===== src/rtl/store_drain_buffer_if.sv =====
// Retire-side, D-cache write-side and store-queue ack signals of the store drain buffer.
// The slave modport is the buffer itself; master is whatever surrounds it.
interface store_drain_buffer_if #(
  parameter int N_WAY    = 2,
  parameter int DEPTH    = 8,
  parameter int XLEN     = 32,
  parameter int SQ_IDX_W = 4
);
  localparam int CNT_W = $clog2(DEPTH) + 1;

  logic [N_WAY-1:0]          ret_valid;
  logic [N_WAY*XLEN-1:0]     ret_addr;
  logic [N_WAY*XLEN-1:0]     ret_data;
  logic [N_WAY*2-1:0]        ret_size;
  logic [N_WAY*SQ_IDX_W-1:0] ret_pos;
  logic [CNT_W-1:0]          free_slots;

  logic                      dc_wr_valid;
  logic [XLEN-1:0]           dc_wr_addr;
  logic [XLEN-1:0]           dc_wr_data;
  logic [3:0]                dc_wr_be;
  logic                      dc_wr_ready;

  logic                      sq_ack_valid;
  logic [SQ_IDX_W-1:0]       sq_ack_pos;
  logic                      misalign_err;
  logic                      overflow_err;

  modport slave (
    input  ret_valid, ret_addr, ret_data, ret_size, ret_pos, dc_wr_ready,
    output free_slots, dc_wr_valid, dc_wr_addr, dc_wr_data, dc_wr_be,
           sq_ack_valid, sq_ack_pos, misalign_err, overflow_err
  );

  modport master (
    output ret_valid, ret_addr, ret_data, ret_size, ret_pos, dc_wr_ready,
    input  free_slots, dc_wr_valid, dc_wr_addr, dc_wr_data, dc_wr_be,
           sq_ack_valid, sq_ack_pos, misalign_err, overflow_err
  );
endinterface


===== src/rtl/store_drain_buffer.sv =====
// In-order FIFO between store-queue retire and the D-cache write port. Entries are
// stored already lane-formatted, so the drain side is a plain register read.
module store_drain_buffer #(
  parameter int N_WAY    = 2,
  parameter int DEPTH    = 8,
  parameter int XLEN     = 32,
  parameter int SQ_IDX_W = 4
) (
  input logic                 clock,
  input logic                 reset_n,
  store_drain_buffer_if.slave bus
);
  localparam int PTR_W = $clog2(DEPTH);
  localparam int CNT_W = PTR_W + 1;

  logic [XLEN-1:0]     addr_q [DEPTH];
  logic [XLEN-1:0]     addr_d [DEPTH];
  logic [XLEN-1:0]     data_q [DEPTH];
  logic [XLEN-1:0]     data_d [DEPTH];
  logic [3:0]          be_q   [DEPTH];
  logic [3:0]          be_d   [DEPTH];
  logic [SQ_IDX_W-1:0] pos_q  [DEPTH];
  logic [SQ_IDX_W-1:0] pos_d  [DEPTH];

  logic [PTR_W-1:0]    head_q, head_d, tail_q, tail_d, slot;
  logic [CNT_W-1:0]    count_q, count_d, free_slots, accepted;
  logic                ack_valid_q, ack_valid_d;
  logic [SQ_IDX_W-1:0] ack_pos_q, ack_pos_d;
  logic                misalign_q, misalign_d, overflow_q, overflow_d;
  logic                fire, dc_valid;
  logic [XLEN-1:0]     way_addr, way_data;
  logic [1:0]          way_size;
  logic                way_bad;

  function automatic logic is_misaligned(input logic [1:0] size, input logic [1:0] off);
    case (size)
      2'd0:    return 1'b0;
      2'd1:    return off[0];
      2'd2:    return off != 2'd0;
      default: return 1'b1;
    endcase
  endfunction

  function automatic logic [3:0] lane_be(input logic [1:0] size, input logic [1:0] off);
    case (size)
      2'd0:    return 4'b0001 << off;
      2'd1:    return 4'b0011 << off;
      default: return 4'hF;
    endcase
  endfunction

  function automatic logic [XLEN-1:0] lane_data(input logic [1:0] size, input logic [XLEN-1:0] d);
    case (size)
      2'd0:    return {4{d[7:0]}};
      2'd1:    return {2{d[15:0]}};
      default: return d;
    endcase
  endfunction

  assign free_slots = CNT_W'(DEPTH) - count_q;
  assign dc_valid   = count_q != '0;

  // Compact valid ways into the tail, limited by the registered free count.
  always_comb begin
    addr_d     = addr_q;
    data_d     = data_q;
    be_d       = be_q;
    pos_d      = pos_q;
    misalign_d = misalign_q;
    overflow_d = overflow_q;
    accepted   = '0;
    slot       = '0;
    way_addr   = '0;
    way_data   = '0;
    way_size   = '0;
    way_bad    = 1'b0;
    for (int w = 0; w < N_WAY; w++) begin
      way_addr = bus.ret_addr[w*XLEN +: XLEN];
      way_data = bus.ret_data[w*XLEN +: XLEN];
      way_size = bus.ret_size[w*2 +: 2];
      way_bad  = is_misaligned(way_size, way_addr[1:0]);
      if (bus.ret_valid[w]) begin
        if (way_bad) misalign_d = 1'b1;
        if (accepted < free_slots) begin
          slot         = tail_q + accepted[PTR_W-1:0];
          addr_d[slot] = {way_addr[XLEN-1:2], 2'b00};
          data_d[slot] = lane_data(way_size, way_data);
          be_d[slot]   = way_bad ? 4'h0 : lane_be(way_size, way_addr[1:0]);
          pos_d[slot]  = bus.ret_pos[w*SQ_IDX_W +: SQ_IDX_W];
          accepted     = accepted + 1'b1;
        end else begin
          overflow_d = 1'b1;
        end
      end
    end

    fire        = dc_valid & bus.dc_wr_ready;
    head_d      = head_q + PTR_W'(fire);
    tail_d      = tail_q + accepted[PTR_W-1:0];
    count_d     = count_q + accepted - CNT_W'(fire);
    ack_valid_d = fire;
    ack_pos_d   = fire ? pos_q[head_q] : '0;
  end

  always_ff @(posedge clock) begin
    if (!reset_n) begin
      for (int i = 0; i < DEPTH; i++) begin
        addr_q[i] <= '0;
        data_q[i] <= '0;
        be_q[i]   <= '0;
        pos_q[i]  <= '0;
      end
      head_q      <= '0;
      tail_q      <= '0;
      count_q     <= '0;
      ack_valid_q <= 1'b0;
      ack_pos_q   <= '0;
      misalign_q  <= 1'b0;
      overflow_q  <= 1'b0;
    end else begin
      for (int i = 0; i < DEPTH; i++) begin
        addr_q[i] <= addr_d[i];
        data_q[i] <= data_d[i];
        be_q[i]   <= be_d[i];
        pos_q[i]  <= pos_d[i];
      end
      head_q      <= head_d;
      tail_q      <= tail_d;
      count_q     <= count_d;
      ack_valid_q <= ack_valid_d;
      ack_pos_q   <= ack_pos_d;
      misalign_q  <= misalign_d;
      overflow_q  <= overflow_d;
    end
  end

  assign bus.free_slots   = free_slots;
  assign bus.dc_wr_valid  = dc_valid;
  assign bus.dc_wr_addr   = dc_valid ? addr_q[head_q] : '0;
  assign bus.dc_wr_data   = dc_valid ? data_q[head_q] : '0;
  assign bus.dc_wr_be     = dc_valid ? be_q[head_q] : '0;
  assign bus.sq_ack_valid = ack_valid_q;
  assign bus.sq_ack_pos   = ack_pos_q;
  assign bus.misalign_err = misalign_q;
  assign bus.overflow_err = overflow_q;
endmodule


===== src/flat_wrapper.sv =====
// flat-port wrapper written by rule: the top's interface ports become plain ports
module store_drain_buffer_flat 
#(
  parameter int N_WAY    = 2,
  parameter int DEPTH    = 8,
  parameter int XLEN     = 32,
  parameter int SQ_IDX_W = 4
)
  (clock, reset_n, bus_ret_valid, bus_ret_addr, bus_ret_data, bus_ret_size, bus_ret_pos, bus_dc_wr_ready, bus_free_slots, bus_dc_wr_valid, bus_dc_wr_addr, bus_dc_wr_data, bus_dc_wr_be, bus_sq_ack_valid, bus_sq_ack_pos, bus_misalign_err, bus_overflow_err);
  store_drain_buffer_if #(.N_WAY(N_WAY), .DEPTH(DEPTH), .XLEN(XLEN), .SQ_IDX_W(SQ_IDX_W)) bus_i ();
  input logic clock;
  input logic reset_n;
  input wire logic [$bits(bus_i.ret_valid)-1:0] bus_ret_valid;
  input wire logic [$bits(bus_i.ret_addr)-1:0] bus_ret_addr;
  input wire logic [$bits(bus_i.ret_data)-1:0] bus_ret_data;
  input wire logic [$bits(bus_i.ret_size)-1:0] bus_ret_size;
  input wire logic [$bits(bus_i.ret_pos)-1:0] bus_ret_pos;
  input wire logic [$bits(bus_i.dc_wr_ready)-1:0] bus_dc_wr_ready;
  output wire logic [$bits(bus_i.free_slots)-1:0] bus_free_slots;
  output wire logic [$bits(bus_i.dc_wr_valid)-1:0] bus_dc_wr_valid;
  output wire logic [$bits(bus_i.dc_wr_addr)-1:0] bus_dc_wr_addr;
  output wire logic [$bits(bus_i.dc_wr_data)-1:0] bus_dc_wr_data;
  output wire logic [$bits(bus_i.dc_wr_be)-1:0] bus_dc_wr_be;
  output wire logic [$bits(bus_i.sq_ack_valid)-1:0] bus_sq_ack_valid;
  output wire logic [$bits(bus_i.sq_ack_pos)-1:0] bus_sq_ack_pos;
  output wire logic [$bits(bus_i.misalign_err)-1:0] bus_misalign_err;
  output wire logic [$bits(bus_i.overflow_err)-1:0] bus_overflow_err;
  assign bus_i.ret_valid = bus_ret_valid;
  assign bus_i.ret_addr = bus_ret_addr;
  assign bus_i.ret_data = bus_ret_data;
  assign bus_i.ret_size = bus_ret_size;
  assign bus_i.ret_pos = bus_ret_pos;
  assign bus_i.dc_wr_ready = bus_dc_wr_ready;
  assign bus_free_slots = bus_i.free_slots;
  assign bus_dc_wr_valid = bus_i.dc_wr_valid;
  assign bus_dc_wr_addr = bus_i.dc_wr_addr;
  assign bus_dc_wr_data = bus_i.dc_wr_data;
  assign bus_dc_wr_be = bus_i.dc_wr_be;
  assign bus_sq_ack_valid = bus_i.sq_ack_valid;
  assign bus_sq_ack_pos = bus_i.sq_ack_pos;
  assign bus_misalign_err = bus_i.misalign_err;
  assign bus_overflow_err = bus_i.overflow_err;
  store_drain_buffer #(.N_WAY(N_WAY), .DEPTH(DEPTH), .XLEN(XLEN), .SQ_IDX_W(SQ_IDX_W)) u_core (.clock(clock), .reset_n(reset_n), .bus(bus_i));
endmodule

===== config.mk =====
export PLATFORM = asap7
export DESIGN_NAME = store_drain_buffer_flat
export DESIGN_NICKNAME = d
export VERILOG_FILES = /design/src/rtl/store_drain_buffer_if.sv /design/src/rtl/store_drain_buffer.sv /design/src/flat_wrapper.sv
export SDC_FILE = /design/constraint.sdc
export NUM_CORES = 2
export LEC_CHECK = 0
export BUFFER_PORTS_ARGS = -buffer_cell BUFx3_ASAP7_75t_R
export CORE_MARGIN = 1.5
export CORE_UTILIZATION = 46
export CORNER = WC
export CTS_BUF_LIST = BUFx8_ASAP7_75t_R
export CTS_CLUSTER_SIZE = 24
export DETAILED_ROUTE_END_ITERATION = 8
export PLACE_DENSITY = 0.71
export SYNTH_ARGS = -nofsm -noshare
export SYNTH_HDL_FRONTEND = slang
export SYNTH_SLANG_ARGS = --single-unit

===== constraint.sdc =====
# times in ps, capacitances in fF
create_clock -name clock -period 1085 [get_ports clock]
set_input_delay 325.5 -clock clock [delete_from_list [all_inputs] [get_ports clock]]
set_output_delay 325.5 -clock clock [all_outputs]
set_load 0.5 [all_outputs]

===== asap7_excerpts/config.mk =====
# Some lines of asap7/config.mk
# The design's config.mk overrides what is set with ?=.
export DONT_USE_CELLS          = *x1p*_ASAP7* *xp*_ASAP7*
export DONT_USE_CELLS          += SDF* ICG*
export IO_PLACER_H             ?= M4
export IO_PLACER_V             ?= M5
export MIN_ROUTING_LAYER       ?= M2
export MIN_CLK_ROUTING_LAYER   ?= M4
export MAX_ROUTING_LAYER       ?= M7

===== asap7_excerpts/tech.lef =====
# Some lines of asap7/lef/asap7_tech_1x_201209.lef
LAYER M2
  TYPE ROUTING ;
  DIRECTION HORIZONTAL ;
  WIDTH 0.018 ;
  PITCH 0.045 0.036 ;
END M2
LAYER M3
  TYPE ROUTING ;
  DIRECTION VERTICAL ;
  PITCH 0.036 ;
  WIDTH 0.018 ;
END M3
LAYER M4
  TYPE ROUTING ;
  DIRECTION HORIZONTAL ;
  PITCH 0.048 ;
  WIDTH 0.024 ;
END M4
LAYER M5
  TYPE ROUTING ;
  DIRECTION VERTICAL ;
  PITCH 0.048 ;
  WIDTH 0.024 ;
END M5
LAYER M6
  TYPE ROUTING ;
  DIRECTION HORIZONTAL ;
  PITCH 0.064 ;
  WIDTH 0.032 ;
END M6
LAYER M7
  TYPE ROUTING ;
  DIRECTION VERTICAL ;
  PITCH 0.064 ;
  WIDTH 0.032 ;
  TYPE ROUTING ;
  DIRECTION VERTICAL ;
END M7
# Some lines of asap7/lef/asap7sc7p5t_28_R_1x_220121a.lef
SITE asap7sc7p5t
  CLASS CORE ;
  SIZE 0.054 BY 0.270 ;
END asap7sc7p5t

===== asap7_excerpts/setRC.tcl =====
# Some lines of asap7/setRC.tcl
# kohm/um and fF/um, for estimates until the routed wires are extracted.
set_layer_rc -layer M2 -resistance 4.62311E-02 -capacitance 1.84542E-01
set_layer_rc -layer M3 -resistance 3.63251E-02 -capacitance 1.53955E-01
set_layer_rc -layer M4 -resistance 2.03083E-02 -capacitance 1.89434E-01
set_layer_rc -layer M5 -resistance 1.93005E-02 -capacitance 1.71593E-01
set_layer_rc -layer M6 -resistance 1.18619E-02 -capacitance 1.76146E-01
set_layer_rc -layer M7 -resistance 1.25311E-02 -capacitance 1.47030E-01
set_wire_rc -signal -resistance 3.23151E-02 -capacitance 1.73323E-01
set_wire_rc -clock -resistance 5.13971E-02 -capacitance 1.44549E-01

===== asap7_excerpts/cells.lib =====
/* An excerpt, not the whole library; the values are those that the flow read. It holds, for a
   selection of cell families, the type with the most instances after synthesis. Some cells of the
   worst setup path after layout are included. Some of that path's arcs have their delay table, with
   only the index points near the path's slews and loads. All files have the units and conditions of
   the first. Other cells, attributes and tables are omitted. */
/* asap7/lib/NLDM/asap7sc7p5t_AO_RVT_SS_nldm_211120.lib.gz */
library (asap7sc7p5t_AO_RVT_SS_nldm_211120) {
  delay_model : table_lookup;
  capacitive_load_unit (1,ff);
  leakage_power_unit : "1pW";
  time_unit : "1ps";
  voltage_unit : "1V";
  nom_temperature : 100;
  nom_voltage : 0.63;
  operating_conditions (PVT_0P63V_100C) {
    process : 1;
    temperature : 100;
    voltage : 0.63;
  }
  cell (AO21x1_ASAP7_75t_R) {
    area : 0.08748;
    leakage_power () {
      value : 1595.57;
    }
    pin (Y) {
      direction : output;
      function : "(A1 * A2) + (B)";
      max_capacitance : 46.08;
    }
    pin (A1) {
      direction : input;
      capacitance : 0.514506;
      rise_capacitance : 0.514506;
      fall_capacitance : 0.50706;
    }
    pin (A2) {
      direction : input;
      capacitance : 0.528252;
      rise_capacitance : 0.528014;
      fall_capacitance : 0.528252;
    }
    pin (B) {
      direction : input;
      capacitance : 0.529141;
      rise_capacitance : 0.525341;
      fall_capacitance : 0.529141;
    }
  }
}
/* asap7/lib/NLDM/asap7sc7p5t_INVBUF_RVT_SS_nldm_220122.lib.gz */
library (asap7sc7p5t_INVBUF_RVT_SS_nldm_211120) {
  lu_table_template (delay_template_7x7_x1) {
    variable_1 : input_net_transition;
    variable_2 : total_output_net_capacitance;
  }
  cell (BUFx2_ASAP7_75t_R) {
    area : 0.0729;
    leakage_power () {
      value : 1885.9;
    }
    pin (Y) {
      direction : output;
      function : "A";
      max_capacitance : 92.16;
    }
    pin (A) {
      direction : input;
      capacitance : 0.5065;
      rise_capacitance : 0.5065;
      fall_capacitance : 0.506375;
    }
  }
  cell (BUFx3_ASAP7_75t_R) {
    area : 0.08748;
    pin (Y) {
      direction : output;
      function : "A";
      max_capacitance : 92.16;
      timing () {
        related_pin : "A";
        timing_sense : positive_unate;
        timing_type : combinational;
        cell_fall (delay_template_7x7_x1) {
          index_1 ("20, 40");
          index_2 ("1.44, 2.88");
          values ( \
            "30.0864, 33.4763", \
            "37.0392, 40.4033" \
          );
        }
      }
    }
    pin (A) {
      direction : input;
      capacitance : 0.587707;
      rise_capacitance : 0.587656;
      fall_capacitance : 0.587707;
    }
  }
}
/* asap7/lib/NLDM/asap7sc7p5t_OA_RVT_SS_nldm_211120.lib.gz */
library (asap7sc7p5t_OA_RVT_SS_nldm_211120) {
  cell (OA211x2_ASAP7_75t_R) {
    area : 0.11664;
    leakage_power () {
      value : 2244.72;
    }
    pin (Y) {
      direction : output;
      function : "(A1 * B * C) + (A2 * B * C)";
      max_capacitance : 92.16;
    }
    pin (A1) {
      direction : input;
      capacitance : 0.452518;
      rise_capacitance : 0.450054;
      fall_capacitance : 0.452518;
    }
    pin (A2) {
      direction : input;
      capacitance : 0.481403;
      rise_capacitance : 0.481403;
      fall_capacitance : 0.480953;
    }
    pin (B) {
      direction : input;
      capacitance : 0.364942;
      rise_capacitance : 0.364942;
      fall_capacitance : 0.359935;
    }
    pin (C) {
      direction : input;
      capacitance : 0.375156;
      rise_capacitance : 0.375156;
      fall_capacitance : 0.368269;
    }
  }
}
/* asap7/lib/NLDM/asap7sc7p5t_SEQ_RVT_SS_nldm_220123.lib */
library (asap7sc7p5t_SEQ_RVT_SS_nldm_220123) {
  lu_table_template (delay_template_7x7) {
    variable_1 : input_net_transition;
    variable_2 : total_output_net_capacitance;
  }
  cell (DFFHQNx3_ASAP7_75t_R) {
    area : 0.32076;
    pin (QN) {
      direction : output;
      function : "IQN";
      max_capacitance : 92.16;
      timing () {
        related_pin : "CLK";
        timing_sense : non_unate;
        timing_type : rising_edge;
        cell_rise (delay_template_7x7) {
          index_1 ("10, 20, 40, 80");
          index_2 ("11.52, 23.04");
          values ( \
            "125.408, 154.928", \
            "129.099, 158.621", \
            "135.908, 165.425", \
            "146.354, 175.88" \
          );
        }
      }
    }
    pin (CLK) {
      direction : input;
      capacitance : 0.447474;
      rise_capacitance : 0.447474;
      fall_capacitance : 0.446853;
    }
    pin (D) {
      direction : input;
      capacitance : 0.52504;
      rise_capacitance : 0.52504;
      fall_capacitance : 0.518945;
    }
    ff (IQN,IQNN) {
      clocked_on : "CLK";
      next_state : "!D";
    }
  }
}
/* asap7/lib/NLDM/asap7sc7p5t_SIMPLE_RVT_SS_nldm_211120.lib.gz */
library (asap7sc7p5t_SIMPLE_RVT_SS_nldm_211120) {
  lu_table_template (delay_template_7x7_x1) {
    variable_1 : input_net_transition;
    variable_2 : total_output_net_capacitance;
  }
  cell (AND3x1_ASAP7_75t_R) {
    area : 0.08748;
    pin (Y) {
      direction : output;
      function : "(A * B * C)";
      max_capacitance : 46.08;
      timing () {
        related_pin : "C";
        timing_sense : positive_unate;
        timing_type : combinational;
        cell_fall (delay_template_7x7_x1) {
          index_1 ("20, 40, 80");
          index_2 ("0.72, 1.44, 2.88");
          values ( \
            "27.5578, 31.6213, 39.0076", \
            "34.0864, 38.1808, 45.5834", \
            "43.0254, 47.39, 55.0023" \
          );
        }
      }
    }
    pin (A) {
      direction : input;
      capacitance : 0.548668;
      rise_capacitance : 0.547046;
      fall_capacitance : 0.548668;
    }
    pin (B) {
      direction : input;
      capacitance : 0.511133;
      rise_capacitance : 0.511133;
      fall_capacitance : 0.501984;
    }
    pin (C) {
      direction : input;
      capacitance : 0.510343;
      rise_capacitance : 0.510343;
      fall_capacitance : 0.499426;
    }
  }
  cell (NAND2x1_ASAP7_75t_R) {
    area : 0.08748;
    pin (Y) {
      direction : output;
      function : "(!A) + (!B)";
      max_capacitance : 46.08;
      timing () {
        related_pin : "A";
        timing_sense : negative_unate;
        timing_type : combinational;
        cell_fall (delay_template_7x7_x1) {
          index_1 ("80, 160");
          index_2 ("0.72, 1.44");
          values ( \
            "23.3257, 28.7459", \
            "28.8695, 36.6375" \
          );
        }
      }
    }
    pin (A) {
      direction : input;
      capacitance : 0.924899;
      rise_capacitance : 0.924899;
      fall_capacitance : 0.89242;
    }
    pin (B) {
      direction : input;
      capacitance : 0.924444;
      rise_capacitance : 0.924352;
      fall_capacitance : 0.924444;
    }
  }
  cell (OR3x1_ASAP7_75t_R) {
    area : 0.08748;
    pin (Y) {
      direction : output;
      function : "(A) + (B) + (C)";
      max_capacitance : 46.08;
      timing () {
        related_pin : "B";
        timing_sense : positive_unate;
        timing_type : combinational;
        cell_fall (delay_template_7x7_x1) {
          index_1 ("20, 40");
          index_2 ("0.72, 1.44");
          values ( \
            "45.6194, 51.1394", \
            "49.9718, 55.5064" \
          );
        }
      }
    }
    pin (A) {
      direction : input;
      capacitance : 0.549179;
      rise_capacitance : 0.549179;
      fall_capacitance : 0.548439;
    }
    pin (B) {
      direction : input;
      capacitance : 0.510903;
      rise_capacitance : 0.504309;
      fall_capacitance : 0.510903;
    }
    pin (C) {
      direction : input;
      capacitance : 0.511424;
      rise_capacitance : 0.50249;
      fall_capacitance : 0.511424;
    }
  }
}

======== Use of the excerpt's cells after synthesis ========
cells by type
  library cell      number  area of all instances (um2)
  OA211x2           977     113.957
  BUFx2             696     50.738
  AO21x1            672     58.787
  NAND2x1           381     33.330
  AND3x1            208     18.196
  OR3x1             117     10.235
  BUFx3             116     10.148
  other types (31)  2019    301.704
  total             5186    597.095

======== Worst setup path after layout, arc by arc ========
Extracted parasitics: loads include the wires, and delays are computed at the effective capacitance, not at the whole load.
launch
  kind .................................... flip-flop to output port
  launch clock arrival .................... 140.2 ps
arcs
  library cell  pins     transitions  input wire delay (ps)  slew at the input (ps)  fanout  output load (fF)  arc delay (ps)  arrival at the output (ps)
  DFFHQNx3      CLK->QN  rise->rise   0.0                    22.4                    20      20.25             150.5           290.7
  BUFx5         A->Y     rise->rise   4.0                    133.2                   55      47.38             107.1           401.8
  BUFx6f        A->Y     rise->rise   31.4                   186.7                   39      33.67             90.0            523.3
  NAND2x1       A->Y     rise->fall   9.1                    98.9                    1       0.66              24.1            556.4
  OA211x2       B->Y     fall->fall   0.1                    22.1                    1       0.57              54.5            611.0
  OR3x1         B->Y     fall->fall   0.0                    24.4                    1       0.96              48.4            659.4
  AND3x1        C->Y     fall->fall   0.1                    25.2                    1       1.49              33.4            693.0
  BUFx3         A->Y     fall->fall   0.4                    23.8                    1       0.76              29.8            723.2
end of the path
  data arrival time ....................... 723.2 ps
  data required time ...................... 759.5 ps
  setup slack ............................. 36.3 ps

==> impl_metrics.yaml <==
cts:
  numCtsBuffers: 79
  hold_buffers: 0
  clkSinkCount: 593
  cts.repair.resized: 0
  cts_setup_buffers: 0
  cts_tree: "built"
  clock_latency_ps: 143
  clkTransAtPathRegs_ps: 22
  cts-htree-levels: 3
  cts_buffer_depth: 3
  root_buffer: "BUFx8"
placed_design:
  gp_congestion: 0.6130
  post-dp-hpwl_um: 10620
  placed_cell_area_sq_um: 564.5
  placed_cells: 4954
  port_buffers: 224
final_layout:
  stdcell_count: 5089
  area_growth_pct: -2.313
  nNetsFinal: 4849
  layout-drive-gt1-share: 0.4172
  design_area_sq_um: 583.3
  antenna_cells: 0
  layout_commonest_cell: "OA211x2"
  layout_common_cells: "977 x OA211x2, 672 x AO21x1, 589 x DFFHQNx1"
setup_path:
  crit_path_start_kind: "register"
  worst_setup_path_end_kind: "output port"
  slowest_delay_ps: 151
  crit_fanout: 55
  crit_path_top_delay_cell: "DFFHQNx3"
  path_delay_family: "buffers and inverters"
  path_class: "reg -> out"
  crit_buf_inv: 3
  cp.required_ps: 760
  cp.arrival_ps: 723
  cp_cell_sequence: "BUFx5 > BUFx6f > NAND2x1 > OA211x2 > OR3x1 > AND3x1 > BUFx3"
power_and_ir_drop:
  power_density_nw_per_um2: 3524
  vdd_drop_max_mv: 1.903
  p_leak_nw: 8309
floorplanning:
  die_h_um: 39.03
  dieArea_sq_um: 1523
  coreArea_sq_um: 1282
  die_x_um: 39.03
  initial_utilization: 0.4658
  ios: 225
  rows: 132
timing:
  setup-tns-final_ps: 0
  grt_setup_unrepaired: "no"
  setup_viol: 0
  skew_ps: 11.54
  finalMaxSlewViolations: 0
  clock.fmax_mhz: 953.5
  hold_viol: 0
  worst_pin_slew_ps: 313.3
  max-slew-margin-rel: 0.02103
  finalCriticalPeriod_ps: 1049
  timing.final.crit_share: 0.9666
global_routing:
  grt_max_degree: 92
  overflow: 0
  grt.total_usage: 0.1408
  grt_pass1_vias: 41740
  grt_pass1_wl_um: 26490
worst_hold_path:
  hold_path_class: "reg -> reg"
yosys:
  synth_cell_types: 38
  yosysSeqAreaShare: 0.2896
  ys_warn_count: 1
  synthesis.nets: 5332
  syn_area_per_cell_sq_um: 0.1151
  ys_ff_latch: 593
  syn_area_sq_um: 597.1
  synth_top_cells_by_area: "DFFHQNx1 29%, OA211x2 19%, AO21x1 9.8%"
  synth_top_area_frac: 0.2896
  syn-instance-count: 5186
  yosys.area.top_type: "DFFHQNx1"
drt:
  drt_first_pass_iters: 6
  drtIter0Drc: 1695
  wl_um: 18770
  m4_length_um: 3455
  ant_nets: 0
  routed-via-count: 49460
  drc: 0
  wl_m2_um: 5832
  routed_via_density: 9.720
  wl_per_cell_um: 3.688
  route.m3.wl_um: 8611
run:
  maxCapViolations: 0
status:
  outcome: "finished, final reports clean"
-- sequential cells by signal (all words and copies together), names as in the netlist --
name                     flops
u_core.bus.misalign_err      1
u_core.pos_q                32
u_core.count_q               4
u_core.data_q              256
u_core.bus.sq_ack_pos        4
u_core.head_q                3
u_core.bus.overflow_err      1
u_core.addr_q              256
u_core.be_q                 32
u_core.tail_q                3
u_core.bus.sq_ack_valid      1
-- cell usage after synthesis, drive strengths merged --
master and instances:
OA21 126, NOR2 62, BUF 887, OA33 1, AND4 20, AND2 266, OR3 117, DFFHQN 593
OR5 1, NAND2 386, OA211 977, AO33 1, AND3 209, XOR2 5, OR2 143, OR4 1
XNOR2 11, AO21 672, FA 1, AOI211 20, AO211 5, AO32 8, INV 419, OAI22 1
AO221 101, OAI21 30, NAND3 2, AOI21 119, NOR3 2
-- through the flow --
step	power, mW	hold WS (ps)	util	worst slack (ps)
6_report	2.056	88.87	0.4551	36.27
5_1_grt	2.102	93.20	0.4551	10.12
4_1_cts	2.033	88.25	0.4551	22.06
3_5_place_dp	1.612	87.00	0.4404	167.6
3_3_place_gp	1.607	86.65	0.4404	172.4
2_1_floorplan	1.529	85.03	-	342.0
-- routing by layer --
metal  up-vias  track usage  part of all wire
M6           4            0            0.0012
M7           -    0.0006174           0.00053
M4         648      0.05626              0.18
M3        5514       0.2738              0.46
M5          25      0.03780             0.044
M1       17000            -                 -
M2       26280       0.3203              0.31
-- where the power goes --
part,internal (mW),switching (mW),total [mW],leakage [nW]
Combinational,0.432,0.483,0.921,6430
Clock,0.238,0.202,0.440,337
Sequential,0.643,0.0493,0.694,1540
-- cell type report --
cell class / instances / area, sq um
flip-flops and latches: 593 / 173.0
clock inverters: 41 / 2.172
fillers: 6419 / 698.5
inverters: 419 / 18.49
repair buffers: 323 / 29.70
multi-input cells: 3287 / 333.6
well taps: 331 / 9.652
clock buffers: 95 / 16.62
-- cell families (layout without fill, tap and decap cells) --
kind of cell               count (synthesis)  after routing  share of synthesized area
xor gates and xnor gates                  16             16                   0.004298
adders and majority gates                  1              1                  0.0003419
buffers and inverters                   1306            878                     0.1517
AOI/OAI and AO/OA                       2061           2061                     0.3747
and+or+nand+nor                         1209           1209                     0.1793
DFF                                      593            593                     0.2896
-- worst min-delay path, stage by stage, from the launching register on --
cell and delay, ps:
DFFHQNx1 72, INVx1 15, AND4x1 23
-- path summary, 6_finish.rpt --
path / start / end / slack, ps / cells after the start
worst min-delay path: u_core.addr_q[65] / u_core.addr_q[65] / 89 / 2
worst max-delay path: u_core.head_q[0] / bus_dc_wr_data[19] / 36 / 7
worst min register to register: u_core.addr_q[65] / u_core.addr_q[65] / 89 / 2
worst max register to register: u_core.tail_q[2] / u_core.addr_q[79] / 289 / 5
No activity file was read; power rests on OpenSTA's default activity.
